`src/rtl/ccff_chain_loader.sv`:
```
// Configuration-chain loader: serialises a byte stream LSB first into the ccff scan chain,
// then recirculates the chain once and compares CRC-8 of the loaded and returned streams.
module ccff_chain_loader #(
  parameter int CHAIN_LEN = 12,
  parameter int CNT_W     = 16
) (
  input  logic       prog_clk,
  input  logic       prog_reset_n,
  input  logic       start,
  input  logic       cfg_valid,
  output logic       cfg_ready,
  input  logic [7:0] cfg_data,
  output logic       ccff_head,
  output logic       ccff_shift_en,
  input  logic       ccff_tail,
  output logic       busy,
  output logic       done,
  output logic       error
);

  typedef enum logic [2:0] {
    S_IDLE,
    S_LOAD,
    S_VERIFY,
    S_CHECK,
    S_DONE
  } state_e;

  localparam logic [CNT_W-1:0] LAST_BIT   = CNT_W'(CHAIN_LEN - 1);
  localparam logic [CNT_W:0]   TOTAL_BITS = (CNT_W+1)'(CHAIN_LEN);
  localparam logic [CNT_W:0]   BYTE_BITS  = (CNT_W+1)'(8);

  // CRC-8, polynomial 0x07, one bit per call.
  function automatic logic [7:0] crc8_step(input logic [7:0] crc, input logic din);
    logic fb;
    fb = crc[7] ^ din;
    return {crc[6:0], 1'b0} ^ (fb ? 8'h07 : 8'h00);
  endfunction

  state_e           state_q;
  logic [CNT_W-1:0] bit_cnt_q;
  logic [7:0]       buf_q;
  logic [3:0]       buf_cnt_q;
  logic [7:0]       crc_in_q;
  logic [7:0]       crc_out_q;
  logic             head_q;
  logic             error_q;

  logic             in_load;
  logic             in_verify;
  logic             load_shift;
  logic             accept;
  logic [CNT_W:0]   unbuffered;
  logic [3:0]       take_cnt;

  assign in_load   = (state_q == S_LOAD);
  assign in_verify = (state_q == S_VERIFY);

  // Chain bits neither shifted yet nor sitting in the byte buffer.
  assign unbuffered = TOTAL_BITS - {1'b0, bit_cnt_q} - {{(CNT_W-3){1'b0}}, buf_cnt_q};
  assign take_cnt   = (unbuffered >= BYTE_BITS) ? 4'd8 : unbuffered[3:0];

  assign load_shift    = in_load && (buf_cnt_q != 4'd0);
  assign cfg_ready     = in_load && (buf_cnt_q <= 4'd1) && (unbuffered != '0);
  assign accept        = cfg_valid && cfg_ready;
  assign ccff_shift_en = load_shift || in_verify;

  assign busy  = in_load || in_verify || (state_q == S_CHECK);
  assign done  = (state_q == S_DONE);
  assign error = error_q;

  always_comb begin
    // NOTE: default first so every path assigns ccff_head and no latch is inferred.
    ccff_head = head_q;
    if (in_verify) begin
      ccff_head = ccff_tail;
    end else if (load_shift) begin
      ccff_head = buf_q[0];
    end
  end

  // NOTE: non-blocking assignments throughout so every register samples pre-edge values.
  always_ff @(posedge prog_clk or negedge prog_reset_n) begin
    if (!prog_reset_n) begin
      state_q   <= S_IDLE;
      bit_cnt_q <= '0;
      buf_q     <= '0;
      buf_cnt_q <= '0;
      crc_in_q  <= '0;
      crc_out_q <= '0;
      head_q    <= 1'b0;
      error_q   <= 1'b0;
    end else begin
      // Remembered so the head line holds steady through source stalls.
      if (ccff_shift_en) begin
        head_q <= ccff_head;
      end

      case (state_q)
        S_IDLE, S_DONE: begin
          if (start) begin
            state_q   <= S_LOAD;
            bit_cnt_q <= '0;
            buf_q     <= '0;
            buf_cnt_q <= '0;
            crc_in_q  <= '0;
            crc_out_q <= '0;
            error_q   <= 1'b0;
          end
        end

        S_LOAD: begin
          // A byte accepted while one bit remains replaces it as that bit shifts out.
          if (accept) begin
            buf_q     <= cfg_data;
            buf_cnt_q <= take_cnt;
          end else if (load_shift) begin
            buf_q     <= buf_q >> 1;
            buf_cnt_q <= buf_cnt_q - 4'd1;
          end

          if (load_shift) begin
            crc_in_q <= crc8_step(crc_in_q, buf_q[0]);
            if (bit_cnt_q == LAST_BIT) begin
              state_q   <= S_VERIFY;
              bit_cnt_q <= '0;
            end else begin
              bit_cnt_q <= bit_cnt_q + CNT_W'(1);
            end
          end
        end

        S_VERIFY: begin
          crc_out_q <= crc8_step(crc_out_q, ccff_tail);
          if (bit_cnt_q == LAST_BIT) begin
            state_q <= S_CHECK;
          end else begin
            bit_cnt_q <= bit_cnt_q + CNT_W'(1);
          end
        end

        S_CHECK: begin
          error_q <= (crc_in_q != crc_out_q);
          state_q <= S_DONE;
        end

        default: begin
          state_q <= S_IDLE;
        end
      endcase
    end
  end

endmodule

```
`config.mk`:
```
export PLATFORM = ihp-sg13g2
export DESIGN_NAME = ccff_chain_loader
export DESIGN_NICKNAME = d
export VERILOG_FILES = /design/src/rtl/ccff_chain_loader.sv
export SDC_FILE = /design/constraint.sdc
export NUM_CORES = 1
export LEC_CHECK = 0
export ABC_AREA = 0
export BUFFER_PORTS_ARGS = -buffer_cell sg13g2_buf_1
export CAP_MARGIN = 0
export CORE_MARGIN = 25
export CORE_UTILIZATION = 45
export CTS_BUF_LIST = sg13g2_buf_4
export DETAILED_ROUTE_END_ITERATION = 12
export MAX_ROUTING_LAYER = Metal4
export PLACE_DENSITY = 0.69
export SLEW_MARGIN = 20
export SYNTH_ARGS = -nofsm -noshare
export SYNTH_HDL_FRONTEND = slang
export SYNTH_SLANG_ARGS = --single-unit
export TNS_END_PERCENT = 10
```
`constraint.sdc`:
```
create_clock -name prog_clk -period 1.5 [get_ports prog_clk]
set_clock_uncertainty 0.1 [all_clocks]
set_input_delay 0.3 -clock prog_clk [delete_from_list [all_inputs] [get_ports prog_clk]]
set_output_delay 0.3 -clock prog_clk [all_outputs]
set_load 0.02 [all_outputs]
```
Word level (Yosys, flattened, before mapping)
Cells that the tools add are included.

Input port bits: 13. Output and inout port bits: 6. Word-level logic and storage cells: 79. Bits in registers: 49.

Bitwise logic cells: 4. Eq/ne operators: 12. Add/subtract/negate cells: 4. Order comparisons: 2. Reductions and logical operators: 21. Mux-type cells: 28.

Operator list (number): 16-bit two-way mux (4); 16-bit case mux with 3 select lines (1); 8-bit case mux with 2 select lines (3); 8-bit two-way mux (4); 3-bit two-way mux (6); 17-bit by 4-bit >= comparator with 1-bit output, second input constant (1); 17-bit nonzero test (1); 17-bit by 4-bit subtractor with 17-bit output (1); 4-bit by 16-bit subtractor with 17-bit output, first input constant (1); 16-bit by 1-bit adder with 16-bit output, second input constant (1); 16-bit by 4-bit == test with 1-bit output, second input constant (1); 4-bit two-way mux (4); 8-bit by 3-bit XOR with 8-bit output (2); 3-bit case mux with 4 select lines (1); 8-bit inequality test (1); 4-bit case mux with 2 select lines (1); 4-bit AND reduction (2); 3-bit by 2-bit == test with 1-bit output, second input constant (2); 2-bit by 1-bit inequality test with 1-bit output, second input constant (3); 3-bit AND reduction (2); 2-bit nonzero test (3); 4-bit by 1-bit <= comparator with 1-bit output, second input constant (1); 1-bit logical AND (4); 2-bit inequality test, second input constant (2); 13 further kinds (19).

Longest topological paths before layout
Depth after elaboration: 7. Mapped depth: 11. Gate-level depth less buffers: 7.

Least setup slack after synthesis
OpenSTA, ideal clock, no wires.

Kind: register to output. Start: reg buf_cnt_q[1]. End: out cfg_ready. Data required time: 1100 ps. Cell stages (with the launch flop): 8. Path buffers: 1. Data arrival time: 1114 ps. Slack: -14 ps. Cells stage by stage: dfrbpq_1 > buf_4 > nand2_1 > a221oi_1 > o21ai_1 > and2_1 > nor2b_1 > nor3_1.

Cells in the longest elaborated chain, start to end: 3. Elaborated cells on any way between the ends: 5. Those cells by class: 1 x add/sub; 1 x order compare; 3 x reduce/logical.

RTL lines: from (decl) (RTL line 43) `logic [3:0] buf_cnt_q;`; from (signal assigned) (RTL line 116) `buf_cnt_q <= take_cnt;`; from (signal assigned) (RTL line 119) `buf_cnt_q <= buf_cnt_q - 4'd1;`; 17-bit by 4-bit subtractor with 17-bit output / 4-bit by 1-bit <= comparator with 1-bit output (equally long branches) (RTL line 60, 64); 17-bit nonzero test / 1-bit logical AND (equally long branches) (RTL line 64) `assign cfg_ready = in_load && (buf_cnt_q <= 4'd1) && (unbuffered != '0);`; 1-bit logical AND * (RTL line 64); to (decl) (RTL line 11) `output logic cfg_ready,`.

Mark *: on every way between the ends. The rest lies on a longest branch, timed or not.

Worst setup path in the final report
Start: reg bit_cnt_q[10]. End: out cfg_ready.

Cells in the longest elaborated chain, start to end: 4.

RTL lines: from (decl) (RTL line 41) `logic [CNT_W-1:0] bit_cnt_q;`; from (signal assigned) (RTL line 128) `bit_cnt_q <= bit_cnt_q + CNT_W'(1);`; from (signal assigned) (RTL line 138) `bit_cnt_q <= bit_cnt_q + CNT_W'(1);`; 4-bit by 16-bit subtractor with 17-bit output (RTL line 60) `assign unbuffered = TOTAL_BITS - {1'b0, bit_cnt_q} - {{(CNT_W-3){1'b0}}, buf_cnt_q};`; 17-bit by 4-bit subtractor with 17-bit output (RTL line 60); 17-bit nonzero test (RTL line 64); 1-bit logical AND (RTL line 64).

Every way passes these cells.

==> run metrics <==
I/O pin total 19; min-delay worst type in -> reg; n_diodes 0; Max Clock Freq 574.5 MHz; Int Pwr 3901 µW; share of the synthesized area in the top cell type 0.4472; Final period util 1.160; worst setup margin -240.6 ps; CTS sink count 49; layout net count 459; top cells by area, synth dfrbpq_1 45%, o21ai_1 5.1%, xnor2_1 4.9%; Max-Cap Viols 0; failing checks setup timing; H-tree lvl count 3; Syn Inst Count 343; Syn Nets about 360; Final Slew Violations 0; RSZ-0062 raised after global routing true; CP max FO 5; post-synth top area cell dfrbpq_1; Sum Neg Setup Slack -3210 ps; pwr dens about 900 nW/µm²; Req. time, crit path roughly 1100 ps; Sequential Power Share 0.423; critical path class reg -> out; Initial Util 0.4676; Clock power frac 0.094; Slew @ Worst Pin 255.3 ps; GRT Metal2 Usage 0.1373; Placeable Area between 10000 and 15000 µm²; gpl congestion around 0.55; Critical Path AT 1340 ps; hold_buf cts 0; Post-DP HPWL 7.820 mm; DRC Markers 0; share of cells above drive strength 1 0.1508; initial drt markers between 100 and 150; CP startpoint kind flip-flop; die height approximately 160 µm; initial antenna violation count 0; largest net degree at the start of global routing 9; final std cells w/o fill 451; Sw Pwr about 1800 µW; total global-route track usage 0.07342; Slew Limit Headroom 0.8982; row count 28; port buffer count 18; routed len/inst between 20 and 25 µm; Setup violations, final 27; Seq/Total Area, Yosys 0.4472; Leak 0.3515 µW; status complete, but fails checks; clk buf depth 2; P&R area growth vs syn 19.84%; busiest grt layer Metal2; Hold Fails Final Rpt 0; first-pass GRT wire length 15.90 mm; Yosys warning total 1; Root Buffer buf_4; Metal4 usage 0; Die Area approximately 25000 µm²; Synth Cell Area between 5000 and 6000 µm²; vias in the first global route about 2600; hold slack final approximately 180 ps; Tap Count 0; CTS tree done; Vias/cell 5.878; Die Width roughly 160 µm; worst r2r src bit_cnt_q[13]; Post-Syn Area per Cell approximately 16 µm²; clock slew at reported path FFs approximately 50 ps; worst vdd ir approximately 11 mV; Power Total approximately 5700 µW; max-fanout violation count 0; cts bufs inserted 9; Layout Utilization 0.5604; Switching Fraction 0.3200; dpl cells 419; DR vias between 2000 and 3000; Metal3 Track Usage GR 0.08082; Yosys reg bits between 40 and 50; CP Capture Type primary output; post-synth cell types 32; routed wire length between 10 and 15 mm; Worst Setup SP bit_cnt_q[10]; Worst-Skew Late Latency between 200 and 250 ps; total grt overflow 0; post-route minimum period between 1500 and 2000 ps; Comb power frac 0.483; Antenna Nets Post-Route 0; Hold Crit Start ccff_tail; DRT Pass-1 Iters 4; Filler cells 629
layout by cell type (no fill, tap or decap), types with 15 or more instances in the layout:
cell | netlist | final
buf_1 | 8 | 83
nand4_1 | 17 | 17
o21ai_1 | 30 | 30
a22oi_1 | 15 | 15
nand3_1 | 18 | 18
dfrbpq_1 | 49 | 38
inv_1 | 21 | 27
nor2_1 | 25 | 24
nand2_1 | 27 | 25
and2_1 | 22 | 22
xnor2_1 | 18 | 18
area by class of cell:
| cell class | count | area [µm²] | share of cell area |
|---|---|---|---|
| inverters | 21 | 116.1 | 0.01805 |
| clock inverters | 7 | 38.10 | 0.005922 |
| multi-input cells | 256 | 2714 | 0.4219 |
| repair buffers | 109 | 1014 | 0.1576 |
| flip-flops and latches | 49 | 2420 | 0.3762 |
| clock buffers | 9 | 130.6 | 0.02030 |
flip-flops by register name, summed over array words and instances (netlist names):
register,count
bit_cnt_q,16
buf_q,8
crc_in_q,8
crc_out_q,8
buf_cnt_q,4
state_q,3
error,1
head_q,1
synthesized netlist by cell type:
cell type   n
and2_1     22
nand2b_1    6
buf_2       4
nor4_1      1
xnor2_1    18
buf_1       8
a22oi_1    15
dfrbpq_1   49
a21oi_1     9
a21o_1     11
nor3_1      6
or2_1       6
buf_8       2
nor3_2      1
and4_2      1
inv_1      21
nor2b_1     7
nand3_1    18
and3_1      3
or4_1       2
nand4_1    17
nor2_1     25
nand2_2     4
a221oi_1    1
nor2b_2     1
nor2_2      1
buf_4       3
o21ai_1    30
nor4_2      4
xor2_1     12
nand2_1    27
mux2_1      8
logic make-up after synthesis:
group | count (synthesis) | synth area share
compound gates | 66 | 0.1249
mux | 8 | 0.02704
xor+xnor | 30 | 0.08112
simple gates | 152 | 0.2640
buf+inv | 38 | 0.05577
flops | 49 | 0.4472
power by group through the flow:
stage	logic [µW]	clock network (µW)	registers, µW
floorplan	1750	0	2390
global placement	2300	0	2430
detailed placement	2340	0	2440
CTS	2540	561	2420
global route	3040	604	2450
finish	2770	540	2430
path summary, 6_finish.rpt:
kind,to,slack [ps],cells after the start
min reg2reg,error,200,2
max in group asynchronous,crc_in_q[3],650,3
min in group asynchronous,buf_cnt_q[1],270,1
min,head_q,180,3
max reg2reg,bit_cnt_q[9],-170,12
max,cfg_ready,-240,9
repair_timing:
| item | CTS | global route |
|---|---|---|
| setup endpoints to repair | 24 | 30 |
| gates cloned | 0 | 0 |
| gates resized for setup | 26 | 14 |
| setup buffers | 10 | 6 |
| pin swaps | 15 | 13 |
per-layer routing:
layer,wire length [µm],part of all wire
Metal4,266,0.027
Metal3,4059,0.41
Metal2,5679,0.57
Metal5,0,0
metrics by stage:
stage | instance area [µm²] | setup WS [ps]
after detailed placement | 5949 | -75.83
after global placement | 5949 | -53.47
after floorplan | 5376 | 38.07
after CTS | 6298 | -250.8
after global routing | 6434 | -337.6
final | 6434 | -240.6
critical path: stages (launching register included):
cell and delay [ps]:
dfrbpq_1 220, buf_8 100, nand4_1 120, nor2_1 100
nand4_1 140, o21ai_1 70, and2_1 120, nor2b_2 110
nor3_2 30, buf_2 100
Power figures use the tool's default switching activity.
